[src/rtl/raid5_pkg.sv]
// raid5_pkg: shared types and constants for the RAID-5 SD stripe datapath
package raid5_pkg;
  localparam int DATA_W = 32;
  localparam int BLOCK_WORDS = 128;
  localparam int AW = $clog2(BLOCK_WORDS);
  typedef logic [1:0] sd_id_t;
  typedef enum logic [1:0] {IDLE, CHECK, STREAM, DONE} reader_state_t;
  typedef enum logic [1:0] {NORMAL, DEGRADED_DATA, DEGRADED_PARITY} rebuild_mode_t;
endpackage

[src/rtl/stripe_rebuild_xor.sv]
// stripe_rebuild_xor: maps the two data drives to sram1/sram2, rebuilds a failed data drive, flags parity mismatch
module stripe_rebuild_xor
  import raid5_pkg::*;
(
  input  logic [DATA_W-1:0] sd1,
  input  logic [DATA_W-1:0] sd2,
  input  logic [DATA_W-1:0] sd3,
  input  sd_id_t            parity_sd,
  input  sd_id_t            failed_sd,
  input  rebuild_mode_t     mode,
  output logic [DATA_W-1:0] word1,
  output logic [DATA_W-1:0] word2,
  output logic              mismatch
);
  logic [DATA_W-1:0] all, lo, hi;
  sd_id_t lo_id, hi_id;
  logic rb;
  // XOR of all three words XOR one word equals the XOR of the other two
  always_comb begin
    all = sd1 ^ sd2 ^ sd3;
    lo_id = parity_sd == 2'd1 ? 2'd2 : 2'd1;
    hi_id = parity_sd == 2'd3 ? 2'd2 : 2'd3;
    lo = lo_id == 2'd1 ? sd1 : sd2;
    hi = hi_id == 2'd2 ? sd2 : sd3;
    rb = mode == DEGRADED_DATA;
    word1 = rb && failed_sd == lo_id ? all ^ lo : lo;
    word2 = rb && failed_sd == hi_id ? all ^ hi : hi;
    mismatch = mode == NORMAL && |all;
  end
endmodule

[src/rtl/sd_stripe_reader.sv]
// sd_stripe_reader: reads one block from three SD cards into two SRAMs with parity check and single-drive rebuild
module sd_stripe_reader
  import raid5_pkg::*;
(
  input  logic              clk,
  input  logic              n_rst,
  input  logic              start,
  input  logic [1:0]        parity_sd,
  input  logic [5:0]        sd_error,
  input  logic              sd_valid,
  input  logic [DATA_W-1:0] sd1_data,
  input  logic [DATA_W-1:0] sd2_data,
  input  logic [DATA_W-1:0] sd3_data,
  output logic              sram1_write_enable,
  output logic              sram2_write_enable,
  output logic [AW-1:0]     sram_addr,
  output logic [DATA_W-1:0] sram1_data,
  output logic [DATA_W-1:0] sram2_data,
  output logic              busy,
  output logic              done,
  output logic              parity_mismatch,
  output logic              unrecoverable
);
  reader_state_t state;
  rebuild_mode_t mode;
  logic [2:0] failed;
  sd_id_t par, fid;
  logic [AW-1:0] addr;
  logic [2:0] err_now;
  logic [1:0] nfail;
  sd_id_t fid_now;
  logic new_fault, mis;
  logic [DATA_W-1:0] w1, w2;
  assign err_now = {|sd_error[5:4], |sd_error[3:2], |sd_error[1:0]};
  assign nfail = 2'(err_now[0]) + 2'(err_now[1]) + 2'(err_now[2]);
  assign fid_now = err_now[0] ? 2'd1 : err_now[1] ? 2'd2 : err_now[2] ? 2'd3 : 2'd0;
  assign new_fault = |(err_now & ~failed);
  stripe_rebuild_xor u_xor (
    .sd1(sd1_data),
    .sd2(sd2_data),
    .sd3(sd3_data),
    .parity_sd(par),
    .failed_sd(fid),
    .mode(mode),
    .word1(w1),
    .word2(w2),
    .mismatch(mis)
  );
  always_ff @(posedge clk or negedge n_rst) begin
    if (!n_rst) begin
      state <= IDLE;
      mode <= NORMAL;
      failed <= '0;
      par <= '0;
      fid <= '0;
      addr <= '0;
      sram1_write_enable <= 1'b0;
      sram2_write_enable <= 1'b0;
      sram_addr <= '0;
      sram1_data <= '0;
      sram2_data <= '0;
      busy <= 1'b0;
      done <= 1'b0;
      parity_mismatch <= 1'b0;
      unrecoverable <= 1'b0;
    end else begin
      sram1_write_enable <= 1'b0;
      sram2_write_enable <= 1'b0;
      done <= 1'b0;
      case (state)
        IDLE: if (start) begin
          state <= CHECK;
          busy <= 1'b1;
          parity_mismatch <= 1'b0;
          unrecoverable <= 1'b0;
          addr <= '0;
        end
        CHECK: begin
          failed <= err_now;
          par <= parity_sd;
          fid <= fid_now;
          if (nfail >= 2'd2 || parity_sd == 2'd0) begin
            unrecoverable <= 1'b1;
            done <= 1'b1;
            state <= DONE;
          end else begin
            mode <= nfail == 2'd0 ? NORMAL : fid_now == parity_sd ? DEGRADED_PARITY : DEGRADED_DATA;
            state <= STREAM;
          end
        end
        STREAM: if (new_fault) begin
          unrecoverable <= 1'b1;
          done <= 1'b1;
          state <= DONE;
        end else if (sd_valid) begin
          sram1_write_enable <= 1'b1;
          sram2_write_enable <= 1'b1;
          sram_addr <= addr;
          sram1_data <= w1;
          sram2_data <= w2;
          addr <= addr + 1'b1;
          if (mis) parity_mismatch <= 1'b1;
          if (addr == AW'(BLOCK_WORDS - 1)) begin
            done <= 1'b1;
            state <= DONE;
          end
        end
        DONE: begin
          busy <= 1'b0;
          state <= IDLE;
        end
      endcase
    end
  end
endmodule
[config.mk]
export PLATFORM = ihp-sg13g2
export DESIGN_NAME = sd_stripe_reader
export DESIGN_NICKNAME = d
export VERILOG_FILES = /design/src/rtl/raid5_pkg.sv /design/src/rtl/stripe_rebuild_xor.sv /design/src/rtl/sd_stripe_reader.sv
export SDC_FILE = /design/constraint.sdc
export NUM_CORES = 1
export LEC_CHECK = 0
export BUFFER_PORTS_ARGS = -buffer_cell sg13g2_buf_4
export CAP_MARGIN = 20
export CELL_PAD_IN_SITES_DETAIL_PLACEMENT = 2
export CELL_PAD_IN_SITES_GLOBAL_PLACEMENT = 2
export CORE_MARGIN = 25
export CORE_UTILIZATION = 36
export CTS_CLUSTER_SIZE = 5
export DETAILED_ROUTE_END_ITERATION = 10
export PLACE_DENSITY = 0.88
export SYNTH_ARGS = -nofsm -noshare
export SYNTH_HDL_FRONTEND = slang
export SYNTH_HIERARCHICAL = 1
export SYNTH_SLANG_ARGS = --single-unit
[constraint.sdc]
create_clock -name clk -period 1.6 [get_ports clk]
set_input_delay 0.16 -clock clk [delete_from_list [all_inputs] [get_ports clk]]
set_output_delay 0.16 -clock clk [all_outputs]
set_load 0.01 [all_outputs]
==> impl_metrics.tcl, run 1 <==
set metrics [dict create \
    maxCapViolCount 0 \
    die-area_sq_um 64700 \
    cts_made_buffers 17 \
    synth.area.top_cells "dfrbpq_1 (31%), mux2_1 (9.4%), o21ai_1 (8.9%)" \
    power-per-cell-area_nw_per_um2 731 \
    remaining_drc_errors 0 \
    top_layer "Metal5" \
    cts_htree_levels 4 \
    core-area_sq_um 40900 \
    end_kind "flip-flop" \
    ios 185 \
    hold_buffers 0 \
    synth_top_cell_area_share_pct 30.6 \
    synth_top_cell_by_area "dfrbpq_1" \
    nets 1391 \
    clock_skew_ns 0.00342 \
    post-place-cells 1262 \
    drive_above_1_share_pct 24.2 \
    synth-compound-area-share_pct 23.4 \
    start_util_pct 36.8 \
    drtAntennaViolNets 0 \
    muxShareOfSynthArea_pct 9.40 \
    setup_violations 0 \
    synth_xor_area_share_pct 6.66 \
    synthesis.nets 1193 \
    root_buffer "buf_8" \
    critPathLaunchType "flip-flop" \
    hold_path.class "in -> async" \
    path_class "reg -> reg" \
    grt_pass1_vias 8984 \
    critPathLaunch "fid[1]" \
    drt_iter0_drc 647 \
    max_freq_mhz 648 \
    relSlewSlack_pct 85.8 \
    ys_seq_area_share_pct 30.6 \
    arrival_ns 1.73 \
    syn_area_sq_um 15000 \
    num_tap_cells 0 \
    peakVddDrop_mv 33.3 \
    chipWidth_um 254 \
    clockBufferDepth 2 \
    syn_area_per_cell_sq_um 13.9 \
    r2r_start "fid[1]" \
    layout_min_cycle_time_ns 1.54 \
    synth-simple-area-share_pct 18.2 \
    vias 8460 \
    finalMaxSlewViolations 0 \
    final_cell_mix "buf_4 (194), o21ai_1 (148), nand2_1 (125)" \
    diodes 0 \
    via_per_inst 6.59 \
    synth_comb_area_leader "compound AO/OA/AOI/OAI gates" \
    cts_tree "done" \
    drv_fanout 1 \
    clock-sinks 94 \
    wl_metal3_mm 19.5 \
    rows 53 \
    hold_viol_final 0 \
    portBuffers 184 \
    ys_warn_count 4 \
    clk_latency_ns 0.30 \
    drt-pass1-iter-count 4 \
    final_common_cell "buf_4" \
    die_h_um 254 \
    drt_wl_total_mm 46.3 \
    gp_congestion 0.546 \
    dp_hpwl_mm 37.1 \
    grt_max_degree 17 \
    post-route-period-util_pct 96.4 \
    critPathMaxFanout 8 \
    wl_per_cell_um 36.1 \
    ys_seq_elements 94 \
    route.metal4.wl_mm 1.57 \
    tightest_slew_ns 0.355 \
    worstPathRequired_ns 1.78 \
    fin_cells 1283 \
    synthCells 1085 \
    grt_usage_pct 9.40 \
    antenna_found_initial 0 \
    ys_types 33 \
    final_core_util_pct 44.4 \
    grt_pass1_wl_mm 69.5 \
    metal2Wirelength_mm 25.2 \
    area_growth_pct 20.5 \
    gr-total-overflow 0 \
    rsz0062_at_grt "yes" \
    run_status "finished, violations left" \
    p_leak_nw 1500 \
    failed_checks "fanout limit" \
    clk_pin_slew_ns 0.03 \
]
sequential cells by signal (all words and copies together) (netlist names):
signal and count:
unrecoverable 1, sram2_write_enable 1, state 2, done 1, parity_mismatch 1, failed 3
mode 2, busy 1, sram_addr 7, sram1_data 32, sram2_data 32, fid 2
addr 7, par 2
layer usage:
metal   global-route usage, %  vias to the layer above
Metal4                  0.274                        2
Metal2                   24.4                     4061
Metal1                      -                     4199
Metal5                      0                        -
Metal3                   14.1                      198
final timing paths:
path	endpoint	slack [ns]	depth (start not counted)
min in group clk	par[0]	0.08	2
worst max register to register	sram2_data[3]	0.06	8
worst max-delay path	sram2_data[3]	0.06	8
max in group asynchronous	sram2_data[9]	0.97	3
worst min-delay path	busy	0.07	1
worst min register to register	sram_addr[2]	0.29	2
critical path, stage by stage, from the launching register on:
cell and delay [ns]:
dfrbpq_1 0.26, nand3b_1 0.21, buf_1 0.12, nor3_2 0.13, buf_1 0.31, nand2b_2 0.12
a21oi_2 0.09, a221oi_1 0.05, mux2_1 0.14
cell usage after synthesis, drive strengths merged:
library cell and n:
o21ai 148, nand2 126, buf 122, a21oi 104, dfrbpq 94, nor2 81
mux2 78, inv 76, a221oi 64, xnor2 58, nand2b 41, nor3 30
xor2 11, a22oi 10, nand3 10, nand4 10, or2 5, nor2b 4
nand3b 3, nor4 3, a21o 2, and2 2, or4 2, and4 1
through the flow:
| stage | setup slack [ns] | area (sq um) | total power [mW] | hold slack, ns | setup TNS (ns) |
|---|---|---|---|---|---|
| 3_5_place_dp | 0.0812 | 17400 | 11.0 | 0.286 | 0 |
| 3_3_place_gp | 0.131 | 17400 | 10.8 | 0.283 | 0 |
| 5_1_grt | -0.0799 | 18100 | 14.1 | 0.0478 | -1.54 |
| 2_1_floorplan | 0.427 | 15000 | 8.56 | 0.257 | 0 |
| 6_report | 0.0569 | 18100 | 13.3 | 0.0738 | 0 |
| 4_1_cts | 0.0447 | 18100 | 13.4 | 0.0375 | 0 |
cell type report:
| type | count | area, sq um |
|---|---|---|
| clock inverter | 2 | 10.9 |
| inverter | 76 | 419 |
| fill | 2789 | 22700 |
| timing repair buffer | 301 | 3680 |
| sequential | 94 | 4600 |
| clock buffer | 17 | 749 |
| multi-input combinational | 793 | 8680 |
report_power, final:
part           switching (mW)  internal (mW)
clock network           0.799           1.50
registers               0.495           4.63
logic                    3.05           2.78
timing repair:
item,CTS,global route
hold endpoints to repair,0,0
gates resized for setup,0,5
setup buffers,0,2
endpoints found under the setup margin,0,17
kinds of logic after synthesis:
kind of cell / after synthesis
AOI/OAI and AO/OA: 328
muxes: 78
and+or+nand+nor: 318
xor gates and xnor gates: 69
DFF: 94
buffers and inverters: 198
(Power assumes the default switching activity.)
==> run 2: changes to the inputs <==
CORE_UTILIZATION = 32   (was 36)
PLACE_DENSITY = 0.83   (was 0.88)
REMOVE_ABC_BUFFERS = 1   (was default)
clock period = 1.3 ns   (was 1.6 ns; I/O delays follow)
==> run 2 against run 1 <==
Critical path type unchanged. Clock power increased by 25%. First-iteration DRC count decreased by 10%. Via count increased by 5.7%. Routed wire length increased by 9.5%. Cell count increased by 7.5%. Critical path depth unchanged. Core utilization decreased by 0.53 points. The flow finishes with violations (fanout limit, setup timing).
==> impl_metrics.tcl, run 2 (synthesis gave the netlist of run 1 again) <==
set metrics [dict create \
    nets 1487 \
    grt_pass1_vias 9334 \
    nFillCells 3052 \
    worstHoldEndpoint "par[0]" \
    grt_pass1_wl_mm 72.3 \
    hold_viol_final 0 \
    clock-sinks 94 \
    wl_per_cell_um 36.8 \
    setup_ws_ns -0.130 \
    antenna_found_initial 0 \
    post-place-cells 1318 \
    wl_metal3_mm 22.2 \
    gr-total-overflow 0 \
    final_cell_mix "buf_4 (199), o21ai_1 (148), nand2_1 (124)" \
    tightest_slew_ns 0.307 \
    portBuffers 184 \
    die-area_sq_um 71200 \
    via_per_inst 6.49 \
    fin_cells 1379 \
    p_leak_nw 1730 \
    drtAntennaViolNets 0 \
    max_freq_mhz 699 \
    post-route-period-util_pct 110 \
    peakVddDrop_mv 21.0 \
    route.metal4.wl_mm 1.48 \
    end_kind "flip-flop" \
    drv_fanout 1 \
    root_buffer "buf_8" \
    cts_tree "done" \
    drt-pass1-iter-count 5 \
    hold_buffers 0 \
    min_path_cells 2 \
    metal2Wirelength_mm 27.1 \
    start_util_pct 32.9 \
    clk_latency_ns 0.30 \
    arrival_ns 1.61 \
    diodes 0 \
    maxCapViolCount 0 \
    cts_htree_levels 4 \
    drive_above_1_share_pct 28.7 \
    r2r_start "mode[1]" \
    worstPathRequired_ns 1.48 \
    power-per-cell-area_nw_per_um2 897 \
    setup_tns_ns -0.637 \
    hold_path.class "in -> reg" \
    die_h_um 267 \
    regToRegSetupSlack_ns -0.13 \
    gp_congestion 0.551 \
    failed_checks "fanout limit, setup timing" \
    clock_skew_ns 0.00445 \
    critPathLaunchType "flip-flop" \
    critPathMaxFanout 6 \
    rows 56 \
    finalMaxSlewViolations 0 \
    remaining_drc_errors 0 \
    ios 185 \
    r2r_end "sram1_data[17]" \
    clk_pin_slew_ns 0.03 \
    path_class "reg -> reg" \
    setup_violations 26 \
    drt_iter0_drc 580 \
    clockBufferDepth 2 \
    final_common_cell "buf_4" \
    vias 8944 \
    worstRegToRegCells 8 \
    core-area_sq_um 45700 \
    layout_min_cycle_time_ns 1.43 \
    largest_registers "sram1_data x32, sram2_data x32" \
    drt_wl_total_mm 50.7 \
    cts_made_buffers 17 \
    pre_cts_ws_ns -0.132 \
    area_growth_pct 33.3 \
    relSlewSlack_pct 87.7 \
    rsz0062_at_grt "yes" \
    grt_max_degree 17 \
    worstHoldStart "parity_sd[0]" \
    dp_hpwl_mm 38.8 \
    run_status "finished, violations left" \
    chipWidth_um 267 \
    num_tap_cells 0 \
    grt_usage_pct 8.78 \
]
## run 2: critical path: stages, from the launching register on
cell and delay (ns):
dfrbpq_2 0.19, buf_2 0.08, nor2b_1 0.09, buf_1 0.11, a21oi_2 0.14, o21ai_1 0.18, nand2_1 0.16, a22oi_1 0.21
mux2_1 0.14
## run 2: final cells by class
cell class / count / area, sq um / area share, %
clock buffers: 17 / 749 / 3.74
repair buffers: 397 / 5460 / 27.2
clock inverters: 2 / 10.9 / 0.0543
flip-flops and latches: 94 / 4620 / 23.0
inverters: 76 / 419 / 2.09
multi-input cells: 793 / 8800 / 43.9
## run 2: how the worst max path moves through the flow
stage,from,to,slack (ns),cells after the start
floorplan,par[0],sram1_data[0],-1.07,6
global placement,sd1_data[13],parity_mismatch,-0.09,9
detailed placement,sd1_data[12],parity_mismatch,-0.13,10
CTS,mode[0],sram2_data[26],-0.02,8
global route,mode[1],sram1_data[17],-0.19,8
finish,mode[1],sram1_data[17],-0.13,8
## run 2: per-layer routing
layer	part of all wire (%)	up-vias	global-route usage, %
Metal1	-	4398	-
Metal2	53	4317	21.8
Metal3	44	227	14.0
Metal4	2.9	2	0.0953
Metal5	0.0079	-	0
## run 2: what timing repair did
| item | 4_1_cts | 5_1_grt |
|---|---|---|
| gates resized for setup | 20 | 76 |
| pin swaps | 11 | 49 |
| setup buffers | 8 | 34 |
| setup endpoints to repair | 54 | 64 |
## run 2: per-stage QoR
stage | cell area, sq um | utilization [%] | total power, mW | hold WS [ns]
after floorplan | 13700 | - | 10.0 | 0.227
after global placement | 18400 | 40.1 | 14.0 | 0.274
after detailed placement | 18400 | 40.1 | 14.3 | 0.283
after CTS | 19300 | 42.1 | 17.4 | 0.0453
after global routing | 20100 | 43.9 | 19.0 | 0.0525
final | 20100 | 43.9 | 18.0 | 0.0608
## run 2: where the power goes
group	switching (mW)	internal, mW	total (mW)
combinational	4.30	4.55	8.85
sequential	0.548	5.71	6.26
clock	1.03	1.85	2.88
==> run 3: changes to the inputs <==
BUFFER_PORTS_ARGS = default   (was -buffer_cell sg13g2_buf_4)
CELL_PAD_IN_SITES_DETAIL_PLACEMENT = default   (was 2)
CELL_PAD_IN_SITES_GLOBAL_PLACEMENT = default   (was 2)
CORE_UTILIZATION = 50   (was 32)
DONT_BUFFER_PORTS = 1   (was default)
PLACE_DENSITY = 0.74   (was 0.83)
==> run 3 against run 2 <==
The run ends with hold timing, fanout limit unresolved. Clock-buffer cell count unchanged. Non-clock buffer count fell by 250. First-iteration DRC count up 1.9%. Setup slack gained 0.16 ns. Critical path depth did not move. Design area down 18%. Cell count is 18% lower. Hold slack lost 0.11 ns. Register-to-register slack better by 0.16 ns. Via count down 12%. Combinational power down 34%. Largest cell class unchanged.
==> impl_metrics.tcl, run 3 (synthesis gave the netlist of run 1 again) <==
set metrics [dict create \
    post-route-period-util_pct 97.8 \
    final_cell_mix "o21ai_1 (148), nand2_1 (125), dfrbpq_1 (91)" \
    power-per-cell-area_nw_per_um2 923 \
    grt_pass1_vias 7475 \
    final_core_util_pct 56.1 \
    maxCapViolCount 0 \
    drt_iter0_drc 591 \
    p_leak_nw 921 \
    dp_hpwl_mm 28.0 \
    portBuffers 0 \
    gp_congestion 0.543 \
    via_per_inst 7.00 \
    worstRegToRegCells 8 \
    remaining_drc_errors 0 \
    num_tap_cells 0 \
    vias 7908 \
    arrival_ns 1.46 \
    setup_violations 0 \
    power_mw 15.2 \
    combinationalPowerShare_pct 38.2 \
    clk_pin_slew_ns 0.03 \
    power.internal_mw 10.5 \
    end_kind "flip-flop" \
    critPathMaxFanout 8 \
    placement.cell_area_sq_um 15000 \
    stdcell_area_sq_um 16500 \
    drv_fanout 1 \
    finalMaxSlewViolations 0 \
    grt_max_degree 65 \
    clock-sinks 94 \
    tightest_slew_ns 0.342 \
    root_buffer "buf_8" \
    antenna_found_initial 0 \
    gr-total-overflow 0 \
    holdWs_ns -0.0479 \
    worstPathRequired_ns 1.49 \
    pwr-share-seq_pct 43.5 \
    path_class "reg -> reg" \
    cts_tree "done" \
    nets 1237 \
    clk_latency_ns 0.30 \
    swShare_pct 31.3 \
    hold_viol_final 62 \
    setup_tns_ns 0 \
    diodes 0 \
    final_common_cell "o21ai_1" \
    pre_cts_ws_ns -0.0323 \
    clockPowerShare_pct 18.3 \
    die_h_um 223 \
    area_growth_pct 9.61 \
    wl_per_cell_um 32.8 \
    grt_usage_pct 9.49 \
    cts_htree_levels 4 \
    grt_pass1_wl_mm 54.5 \
    relSlewSlack_pct 86.4 \
    layout_min_cycle_time_ns 1.27 \
    hold_path.class "in -> async" \
    clockBufferDepth 2 \
    p_switching_mw 4.76 \
    max_freq_mhz 786 \
    chipWidth_um 223 \
    setup_ws_ns 0.0281 \
    drtAntennaViolNets 0 \
    drt_wl_total_mm 37.1 \
    ios 185 \
    run_status "finished, violations left" \
    drive_above_1_share_pct 16.6 \
    core-area_sq_um 29400 \
    start_util_pct 51.2 \
    die-area_sq_um 49900 \
    drt-pass1-iter-count 5 \
    rsz0062_at_grt "yes" \
    critPathLaunchType "flip-flop" \
    peakVddDrop_mv 12.7 \
    cts_made_buffers 17 \
    failed_checks "hold timing, fanout limit" \
    clock_skew_ns 0.00533 \
    largest_registers "sram1_data x32, sram2_data x32" \
    rows 45 \
]
[run 3: cell types whose count changed in the layout (fill, tap and decap cells not counted), moves of 5 or more]
cell           previous run  this run
buf_1                   116        62
a21oi_1                  54        49
a21oi_2                  50        55
buf_2                    26        31
buf_4                   199        11
buf_8                    49        31
dlygate4sd3_1             0        10
buf_16                   24        19
[run 3: path summary, 6_finish.rpt]
path	from	endpoint	slack, ns
min in group clk	sd1_data[23]	sram2_data[23]	0.02
worst max-delay path	mode[0]	sram2_data[19]	0.03
worst max register to register	mode[0]	sram2_data[19]	0.03
worst min register to register	failed[2]	failed[2]	0.30
max in group asynchronous	n_rst	sram_addr[4]	0.18
worst min-delay path	n_rst	addr[6]	-0.05
[run 3: routing by layer]
metal	up-vias	wire [um]	track usage, %
Metal1	3883	-	-
Metal2	3725	17300	22.1
Metal3	298	17700	16.1
Metal4	2	2060	0.413
Metal5	-	5	0
[run 3: power groups by stage]
stage	clock network, mW	logic (mW)	registers (mW)
3_5_place_dp	0	5.39	6.71
5_1_grt	2.93	6.34	6.79
2_1_floorplan	0	3.67	6.33
6_report	2.79	5.82	6.62
3_3_place_gp	0	5.27	6.71
4_1_cts	2.82	5.45	6.69
[run 3: layout make-up]
type                            count  area, sq um
Clock inverter                      2         10.9
Inverter                           76          419
Sequential cell                    94         4610
Multi-Input combinational cell    793         8810
Timing Repair Buffer              147         1900
Clock buffer                       17          749
Fill cell                        1603        12900
[run 3: repair_timing]
| item | in CTS | in global routing |
|---|---|---|
| setup endpoints to repair | 2 | 64 |
| pin swaps | 0 | 32 |
| resized for setup | 1 | 57 |
| setup buffers | 0 | 16 |
| endpoints found under the hold margin | 36 | 1 |
| hold buffers | 9 | 1 |
[run 3: worst max-delay path, cell delays in order (launching register included)]
cell,delay [ns]
dfrbpq_2,0.20
nand3b_1,0.13
buf_1,0.12
o21ai_1,0.17
buf_8,0.14
buf_2,0.10
a21oi_2,0.06
a221oi_1,0.12
mux2_1,0.13
[run 3: metrics by stage]
step | instances | hold slack (ns)
after floorplan | 963 | 0.227
after global placement | 1078 | 0.267
after detailed placement | 1078 | 0.266
after CTS | 1106 | 0.000241
after global routing | 1129 | -0.0000190
final | 1129 | -0.0479
